===== src/rtl/div_pkg.sv =====
// Shared definitions for the sequential RV64M divider: op codes, FSM encoding, width defaults.
package div_pkg;
    localparam int XLEN_DEF = 64;
    localparam logic [63:0] INT_MIN = 64'h8000_0000_0000_0000;

    typedef enum logic [1:0] {
        DIV_OP  = 2'b00,
        DIVU_OP = 2'b01,
        REM_OP  = 2'b10,
        REMU_OP = 2'b11
    } div_op_e;

    typedef enum logic [1:0] {
        S_IDLE = 2'b00,
        S_RUN  = 2'b01,
        S_FIX  = 2'b10,
        S_DONE = 2'b11
    } div_state_e;

    // op[0] clear selects the signed variants, op[1] set selects the remainder
    function automatic logic op_is_signed(input logic [1:0] op);
        return ~op[0];
    endfunction

    function automatic logic op_is_rem(input logic [1:0] op);
        return op[1];
    endfunction
endpackage


===== src/rtl/adder64b.sv =====
// Shared add/sub unit; with sub=1, c_o=1 means a >= b (no borrow).
module adder64b #(
    parameter int W = 64
) (
    input  logic [W-1:0] a,
    input  logic [W-1:0] b,
    input  logic         sub,
    output logic [W-1:0] y,
    output logic         c_o
);
    assign {c_o, y} = {1'b0, a} + {1'b0, b ^ {W{sub}}} + {{W{1'b0}}, sub};
endmodule


===== src/rtl/div64_seq.sv =====
// Iterative restoring divider for DIV/DIVU/REM/REMU, one quotient bit per cycle.
module div64_seq
    import div_pkg::*;
#(
    parameter int XLEN = XLEN_DEF
) (
    input  logic            clk,
    input  logic            rst_n,
    input  logic            start,
    input  logic [1:0]      op,
    input  logic [XLEN-1:0] a,
    input  logic [XLEN-1:0] b,
    output logic            busy,
    output logic            done,
    output logic [XLEN-1:0] result
);
    localparam int CW = $clog2(XLEN) + 1;
    localparam logic [XLEN-1:0] MIN_NEG = {1'b1, {(XLEN-1){1'b0}}};

    function automatic logic [XLEN-1:0] neg(input logic [XLEN-1:0] x);
        return ~x + XLEN'(1);
    endfunction

    div_state_e      state, state_nx;
    logic [XLEN-1:0] r_q, q_q, b_q;
    logic [CW-1:0]   cnt;
    logic            rem_q, sign_q, sign_r;

    // Operand decode at start
    logic            ld_signed, ld_special;
    logic [XLEN-1:0] abs_a, abs_b, spec_res;

    always_comb begin
        ld_signed  = op_is_signed(op);
        abs_a      = (ld_signed && a[XLEN-1]) ? neg(a) : a;
        abs_b      = (ld_signed && b[XLEN-1]) ? neg(b) : b;
        ld_special = 1'b0;
        spec_res   = '0;
        if (b == '0) begin
            ld_special = 1'b1;
            spec_res   = op_is_rem(op) ? a : '1;
        end else if (ld_signed && a == MIN_NEG && b == '1) begin
            ld_special = 1'b1;
            spec_res   = op_is_rem(op) ? '0 : a;
        end
    end

    // Trial subtract: shifted partial remainder minus divisor
    logic [XLEN-1:0] s, d;
    logic            c_o, accept;

    assign s      = {r_q[XLEN-2:0], q_q[XLEN-1]};
    // A set R msb means the true shifted value is >= 2^XLEN, so it always exceeds B
    assign accept = c_o | r_q[XLEN-1];

    adder64b #(.W(XLEN)) u_sub (
        .a   (s),
        .b   (b_q),
        .sub (1'b1),
        .y   (d),
        .c_o (c_o)
    );

    logic [XLEN-1:0] quo_val, rem_val;
    assign quo_val = sign_q ? neg(q_q) : q_q;
    assign rem_val = sign_r ? neg(r_q) : r_q;

    always_ff @(posedge clk or negedge rst_n) begin
        if (!rst_n) state <= S_IDLE;
        else        state <= state_nx;
    end

    always_comb begin
        state_nx = state;
        busy     = 1'b0;
        done     = 1'b0;
        case (state)
            S_IDLE: if (start) state_nx = ld_special ? S_DONE : S_RUN;
            S_RUN: begin
                busy = 1'b1;
                if (cnt == CW'(XLEN-1)) state_nx = S_FIX;
            end
            S_FIX: begin
                busy     = 1'b1;
                state_nx = S_DONE;
            end
            S_DONE: begin
                busy     = 1'b1;
                done     = 1'b1;
                state_nx = S_IDLE;
            end
            default: state_nx = S_IDLE;
        endcase
    end

    always_ff @(posedge clk or negedge rst_n) begin
        if (!rst_n) begin
            r_q    <= '0;
            q_q    <= '0;
            b_q    <= '0;
            cnt    <= '0;
            rem_q  <= 1'b0;
            sign_q <= 1'b0;
            sign_r <= 1'b0;
            result <= '0;
        end else begin
            case (state)
                S_IDLE: if (start) begin
                    if (ld_special) begin
                        result <= spec_res;
                    end else begin
                        rem_q  <= op_is_rem(op);
                        r_q    <= '0;
                        q_q    <= abs_a;
                        b_q    <= abs_b;
                        cnt    <= '0;
                        sign_q <= ld_signed & (a[XLEN-1] ^ b[XLEN-1]);
                        sign_r <= ld_signed & a[XLEN-1];
                    end
                end
                S_RUN: begin
                    r_q <= accept ? d : s;
                    q_q <= {q_q[XLEN-2:0], accept};
                    cnt <= cnt + CW'(1);
                end
                S_FIX: result <= rem_q ? rem_val : quo_val;
                default: ;
            endcase
        end
    end
endmodule

===== config.mk =====
export PLATFORM = ihp-sg13g2
export DESIGN_NAME = div64_seq
export DESIGN_NICKNAME = d
export VERILOG_FILES = /design/src/rtl/div_pkg.sv /design/src/rtl/adder64b.sv /design/src/rtl/div64_seq.sv
export SDC_FILE = /design/constraint.sdc
export NUM_CORES = 1
export LEC_CHECK = 0
export BUFFER_PORTS_ARGS = -buffer_cell sg13g2_buf_2
export CAP_MARGIN = 20
export CORE_MARGIN = 17
export CORE_UTILIZATION = 62
export DETAILED_ROUTE_END_ITERATION = 16
export GPL_ROUTABILITY_DRIVEN = 0
export PLACE_DENSITY = 0.83
export SLEW_MARGIN = 25
export SYNTH_ARGS = -nofsm -noshare
export SYNTH_HDL_FRONTEND = slang
export SYNTH_SLANG_ARGS = --single-unit

===== constraint.sdc =====
create_clock -name clk -period 3.79 [get_ports clk]
set_clock_uncertainty 0.2 [all_clocks]
set_input_delay 0.1895 -clock clk [delete_from_list [all_inputs] [get_ports clk]]
set_output_delay 0.1895 -clock clk [all_outputs]
set_load 0.02 [all_outputs]

==> results of run 1 <==
-- state kept, by name, indices dropped and copies added (netlist names) --
name / count
sign_q: 1
state: 2
b_q: 64
rem_q: 1
cnt: 7
r_q: 64
result: 64
q_q: 64
sign_r: 1
-- final timing paths --
| path | end | from | slack (ps) |
|---|---|---|---|
| worst max-delay path | sign_q$_DFFE_PN0P_ | b[1] | 190 |
| worst min-delay path | result[58]$_DFFE_PN0P_ | a[58] | 30 |
| worst max register to register | r_q[18]$_DFFE_PN0P_ | b_q[0]$_DFFE_PN0P_ | 390 |
| worst min register to register | result[4]$_DFFE_PN0P_ | result[4]$_DFFE_PN0P_ | 100 |
| max in group asynchronous | b_q[5]$_DFFE_PN0P_ | rst_n | 1990 |
| min in group asynchronous | result[45]$_DFFE_PN0P_ | rst_n | 350 |
-- logic make-up after synthesis --
group,after synthesis
flops,268
simple gates,1194
mux,10
compound gates,783
buf+inv,615
xor+xnor,391
-- power groups by stage --
stage          clock network (mW)  registers, mW  logic, mW
2_1_floorplan                   0           5.76       6.71
3_3_place_gp                    0           6.59       7.12
3_5_place_dp                    0           6.66       7.42
4_1_cts                      2.58           6.65       7.54
5_1_grt                      2.69           6.80       8.46
6_report                     2.59           6.68       7.72
-- layer usage --
layer	track usage (%)	share of wire (%)	up-vias
Metal1	-	-	11207
Metal4	0.686	6.6	18
Metal3	23.6	46	1044
Metal2	32.9	47	10546
Metal5	0	0.12	-
-- cell type report --
class | instances | area (um^2) | area share, %
Multi-Input combinational cell | 2378 | 23700 | 52.3
Sequential cell | 268 | 13100 | 29.0
Timing Repair Buffer | 574 | 5530 | 12.2
Clock buffer | 49 | 2030 | 4.47
Inverter | 170 | 925 | 2.04
Clock inverter | 1 | 10.9 | 0.0240
-- cell usage after synthesis --
cell      instances  share of area (%)
buf_2            64                1.4
xnor2_1         272                9.5
nor2_1          247                4.3
nand3_1          46                1.0
or4_1            21               0.73
nand2b_1        108                2.4
nor3_1           65                1.4
a21o_1           22               0.67
and4_1            4               0.14
nor4_1           41                1.1
mux2_1           10               0.44
nand2b_2          1              0.035
xor2_1          119                4.2
dfrbpq_1        268                 32
nand4_1          35               0.92
nor4_2            7               0.37
nand2_2           1              0.026
a221oi_1         34                1.2
buf_8            16               0.91
o21ai_1         425                9.3
or2_1            40               0.87
nand2_1         395                6.9
inv_1           170                2.2
a22oi_1          84                2.2
nor2b_1         103                2.2
or3_1            20               0.61
and2_1           17               0.37
buf_16            1               0.11
nor3_2           14               0.55
buf_1           333                5.8
and3_1            9               0.27
buf_4            31                1.1
nor2_2            3              0.078
a21oi_1         218                4.8
nand3b_1         17               0.52
-- through the flow --
step                      total power, mW  setup WS [ps]  util, %
after floorplan                      12.5            935        -
after global placement               13.7            410     62.7
after detailed placement             14.1            281     62.7
after CTS                            16.8            283     68.1
after global routing                 18.0           30.5     68.1
final                                17.0            189     68.1
-- critical path: cells and delay by family --
family          cells  cell delay (ps)
simple gates       12             2240
buf+inv             4             1060
compound gates      1              110
==> results_dict.tcl, run 1 <==
set metrics [dict create \
    cp-start-kind "input pin" \
    ys_warn_count 1 \
    wl_metal3_mm 44.1 \
    vias 22815 \
    drt_iter0_markers 1830 \
    die_y_um 293 \
    tightest_slew_ps 457 \
    p_sw_share_pct 37.3 \
    fin_area_um2 45300 \
    metal2Wirelength_mm 44.4 \
    slowest_delay_ps 390 \
    ir_drop_v 0.00810 \
    cts_tree "built" \
    synth_nets 3394 \
    slew_headroom_pct 81.8 \
    hold_viol_final 0 \
    antennaDiodeCount 0 \
    cts_buffer_depth 3 \
    reg2reg_depth 16 \
    drive_gt1_share_pct 8.40 \
    area_growth_pct 8.89 \
    grt_usage_pct 14.1 \
    row_count 68 \
    yosys.area_share.simple_pct 24.8 \
    drv_slew 0 \
    drv_fanout 0 \
    insertion_delay_ps 320 \
    start_util_pct 62.6 \
    placedCellCount 3292 \
    p_sw_mw 6.34 \
    end_kind "register" \
    crit_type "in -> reg" \
    pwr-share-seq_pct 39.3 \
    drc 0 \
    h-tree-depth 3 \
    place_area_um2 41700 \
    postCtsSetupRepairBufs 0 \
    cp_data_required_time_ps 3790 \
    hold_class "in -> reg" \
    wl_mm 94.8 \
    wl_metal4_mm 6.30 \
    p_leak_nw 1640 \
    fp.coreArea_um2 66500 \
    finalSetupTns_ps 0 \
    clkPwrFrac_pct 15.2 \
    yosys-mux-area-fraction_pct 0.436 \
    hpwl_mm 75.7 \
    final_common_cell "o21ai_1" \
    synth-compound-area-share_pct 18.1 \
    taps 0 \
    path_cells "dlygate4sd3_1, buf_2, nor4_2, and4_1, nand3_1, nor4_2, nand3_1, or4_1, nand2b_2, or2_1, or2_1, and4_1, nand2_1, buf_1, nor3_1, dlygate4sd3_1, a21o_1" \
    synthDistinctLibCells 35 \
    setup_viol 0 \
    final_cells 3440 \
    grt_pass1_vias 21977 \
    whs_path_depth 5 \
    power_density_nw_per_um2 375 \
    viasPerCell 6.63 \
    root_buffer "buf_8" \
    final.min_clock_period_ps 3600 \
    clock_sinks 268 \
    die_w_um 293 \
    fill_cells 3177 \
    antenna_found_initial 0 \
    avgSynthCellArea_um2 12.8 \
    ys_ff_latch 268 \
    crit_path_max_fanout 8 \
    ant_nets 0 \
    dr.pass1.iters 5 \
    synth_xor_area_share_pct 13.6 \
    nets 3568 \
    synth_comb_area_leader "simple AND/OR/NAND/NOR gates" \
    grt_first_pass_wirelength_mm 147 \
    power_frac_comb_pct 45.5 \
    cp_data_arrival_time_ps 3600 \
    grt-ovfl-total 0 \
    final_cell_mix "o21ai_1, nand2_1, xnor2_1" \
    cts_resized 0 \
    boundaryPins 199 \
    yosysSeqAreaShare_pct 31.6 \
    status "finished clean" \
    drv_cap 0 \
    postCtsHoldBufs 98 \
    cts_buffers 43 \
    post-route-period-util_pct 95.0 \
    portBuffers 198 \
    wl_per_cell_um 27.6 \
    syn_area_um2 41600 \
    syn_inst 3261 \
    grt_start_max_net_pins 9 \
    rsz0062_at_grt "false" \
    p_int_mw 10.6 \
    holdWs_ps 31.6 \
    die-area_um2 85900 \
    crit_slowest_cell "dlygate4sd3_1" \
    max_freq_ghz 0.278 \
    clk_pin_slew_ps 30 \
]
No activity file was read; power rests on OpenSTA's default activity.
==> run 2: changes to the inputs <==
RECOVER_POWER = 50   (was default)
==> run 2 against run 1 <==
Against the previous run:
- combinational power is essentially flat
- worst setup slack improved by 1.6 ps
- flip-flop and latch count did not move
- fmax hardly changed
- sequential share of layout area grew 0.078 points
- clock-buffer cell count unchanged
- via count shrank 0.25%
- final cell count stayed put
- highest routed layer unchanged
==> results_dict.tcl, run 2 (same netlist as run 1, synthesis figures left out) <==
set metrics [dict create \
    p_leak_nw 1640 \
    drv_slew 0 \
    slew_headroom_pct 80.5 \
    holdWs_ps 32.6 \
    drc 0 \
    final.min_clock_period_ps 3600 \
    die_y_um 293 \
    taps 0 \
    area_growth_pct 8.60 \
    hold_viol_final 0 \
    finalSetupTns_ps 0 \
    drive_gt1_share_pct 6.45 \
    cp_data_arrival_time_ps 3600 \
    rsz0062_at_grt "false" \
    cp-start-kind "input pin" \
    setup_ws_ps 191 \
    metal2Wirelength_mm 44.5 \
    cts_resized 0 \
    h-tree-depth 3 \
    die_w_um 293 \
    clock_sinks 268 \
    die-area_um2 85900 \
    grt_first_pass_wirelength_mm 147 \
    cp_data_required_time_ps 3790 \
    fp.coreArea_um2 66500 \
    grt_pass1_vias 21977 \
    crit_path_max_fanout 8 \
    final_common_cell "o21ai_1" \
    worstSetupStartpoint "b[1]" \
    cts_tree "built" \
    wl_metal3_mm 44.1 \
    wl_mm 94.8 \
    root_buffer "buf_8" \
    start_util_pct 62.6 \
    final_cell_mix "o21ai_1, nand2_1, buf_1" \
    place_ws_ps 281 \
    r2r_end "r_q[13]$_DFFE_PN0P_" \
    end_kind "register" \
    dr.pass1.iters 5 \
    drv_fanout 0 \
    vias 22758 \
    fin_util_pct 68.0 \
    power_density_nw_per_um2 375 \
    ant_nets 0 \
    crit_end "sign_q$_DFFE_PN0P_" \
    clk_pin_slew_ps 30 \
    fin_area_um2 45200 \
    wl_metal4_mm 6.01 \
    cts_buffers 43 \
    hold_class "in -> reg" \
    grt_start_max_net_pins 9 \
    r2r_slack_ps 380 \
    grt-ovfl-total 0 \
    drv_cap 0 \
    grt_usage_pct 14.1 \
    boundaryPins 199 \
    place_area_um2 41700 \
    tightest_slew_ps 488 \
    wl_per_cell_um 27.6 \
    status "finished clean" \
    max_freq_ghz 0.278 \
    antennaDiodeCount 0 \
    viasPerCell 6.62 \
    drt_iter0_markers 1819 \
    cts_buffer_depth 3 \
    fill_cells 3223 \
    reg2reg_depth 16 \
    row_count 68 \
    antenna_found_initial 0 \
    nets 3568 \
    ir_drop_v 0.00806 \
    r2r-start "b_q[0]$_DFFE_PN0P_" \
    post-route-period-util_pct 95.0 \
    portBuffers 198 \
    crit_type "in -> reg" \
    setup_viol 0 \
    insertion_delay_ps 320 \
    hpwl_mm 75.7 \
]
run 2: timing repair:
item,CTS,global route
hold buffers,98,0
setup buffers,0,0
endpoints found under the hold margin,98,0
run 2: worst max-delay path, stage by stage:
cell	delay (ps)
dlygate4sd3_1	360
buf_2	110
nor4_2	210
and4_1	230
nand3_1	190
nor4_2	210
nand3_1	210
or4_1	280
nand2b_2	130
or2_1	130
or2_1	170
and4_1	150
nand2_1	230
buf_1	210
nor3_1	80
dlygate4sd3_1	390
a21o_1	110
run 2: cell type report:
| class | count | area (um^2) | share of cell area (%) |
|---|---|---|---|
| inverter | 170 | 925 | 2.05 |
| clock buffer | 49 | 2030 | 4.48 |
| multi-input combinational | 2378 | 23700 | 52.4 |
| sequential | 268 | 13100 | 29.1 |
| clock inverter | 1 | 10.9 | 0.0241 |
| timing repair buffer | 574 | 5410 | 12.0 |
run 2: power by group:
| group | internal (mW) | switching, mW |
|---|---|---|
| registers | 5.55 | 1.13 |
| clock network | 1.70 | 0.880 |
| logic | 3.38 | 4.33 |
run 2: metrics by stage:
step / std cells / power [mW]
after floorplan: 3261 / 12.5
after global placement: 3292 / 13.7
after detailed placement: 3292 / 14.1
after CTS: 3440 / 16.8
after global routing: 3440 / 17.9
final: 3440 / 17.0
run 2: per-layer routing:
| layer | part of all wire [%] | vias to the layer above | track usage, % |
|---|---|---|---|
| Metal1 | - | 11211 | - |
| Metal2 | 47 | 10530 | 32.9 |
| Metal3 | 47 | 1002 | 23.6 |
| Metal4 | 6.3 | 15 | 0.686 |
| Metal5 | 0.12 | - | 0 |
run 2: worst min path at each step:
stage                  startpoint                endpoint  slack, ps  cells after the start
2_1_floorplan  cnt[6]$_DFFE_PN0P_      cnt[6]$_DFFE_PN0P_         70                      2
3_3_place_gp   cnt[6]$_DFFE_PN0P_      cnt[6]$_DFFE_PN0P_         80                      2
3_5_place_dp   cnt[2]$_DFFE_PN0P_      cnt[2]$_DFFE_PN0P_         90                      1
4_1_cts                     a[50]  result[50]$_DFFE_PN0P_       0.03                      5
5_1_grt                     a[19]  result[19]$_DFFE_PN0P_          3                      4
6_report                    a[34]     q_q[34]$_DFFE_PN0P_         30                      5
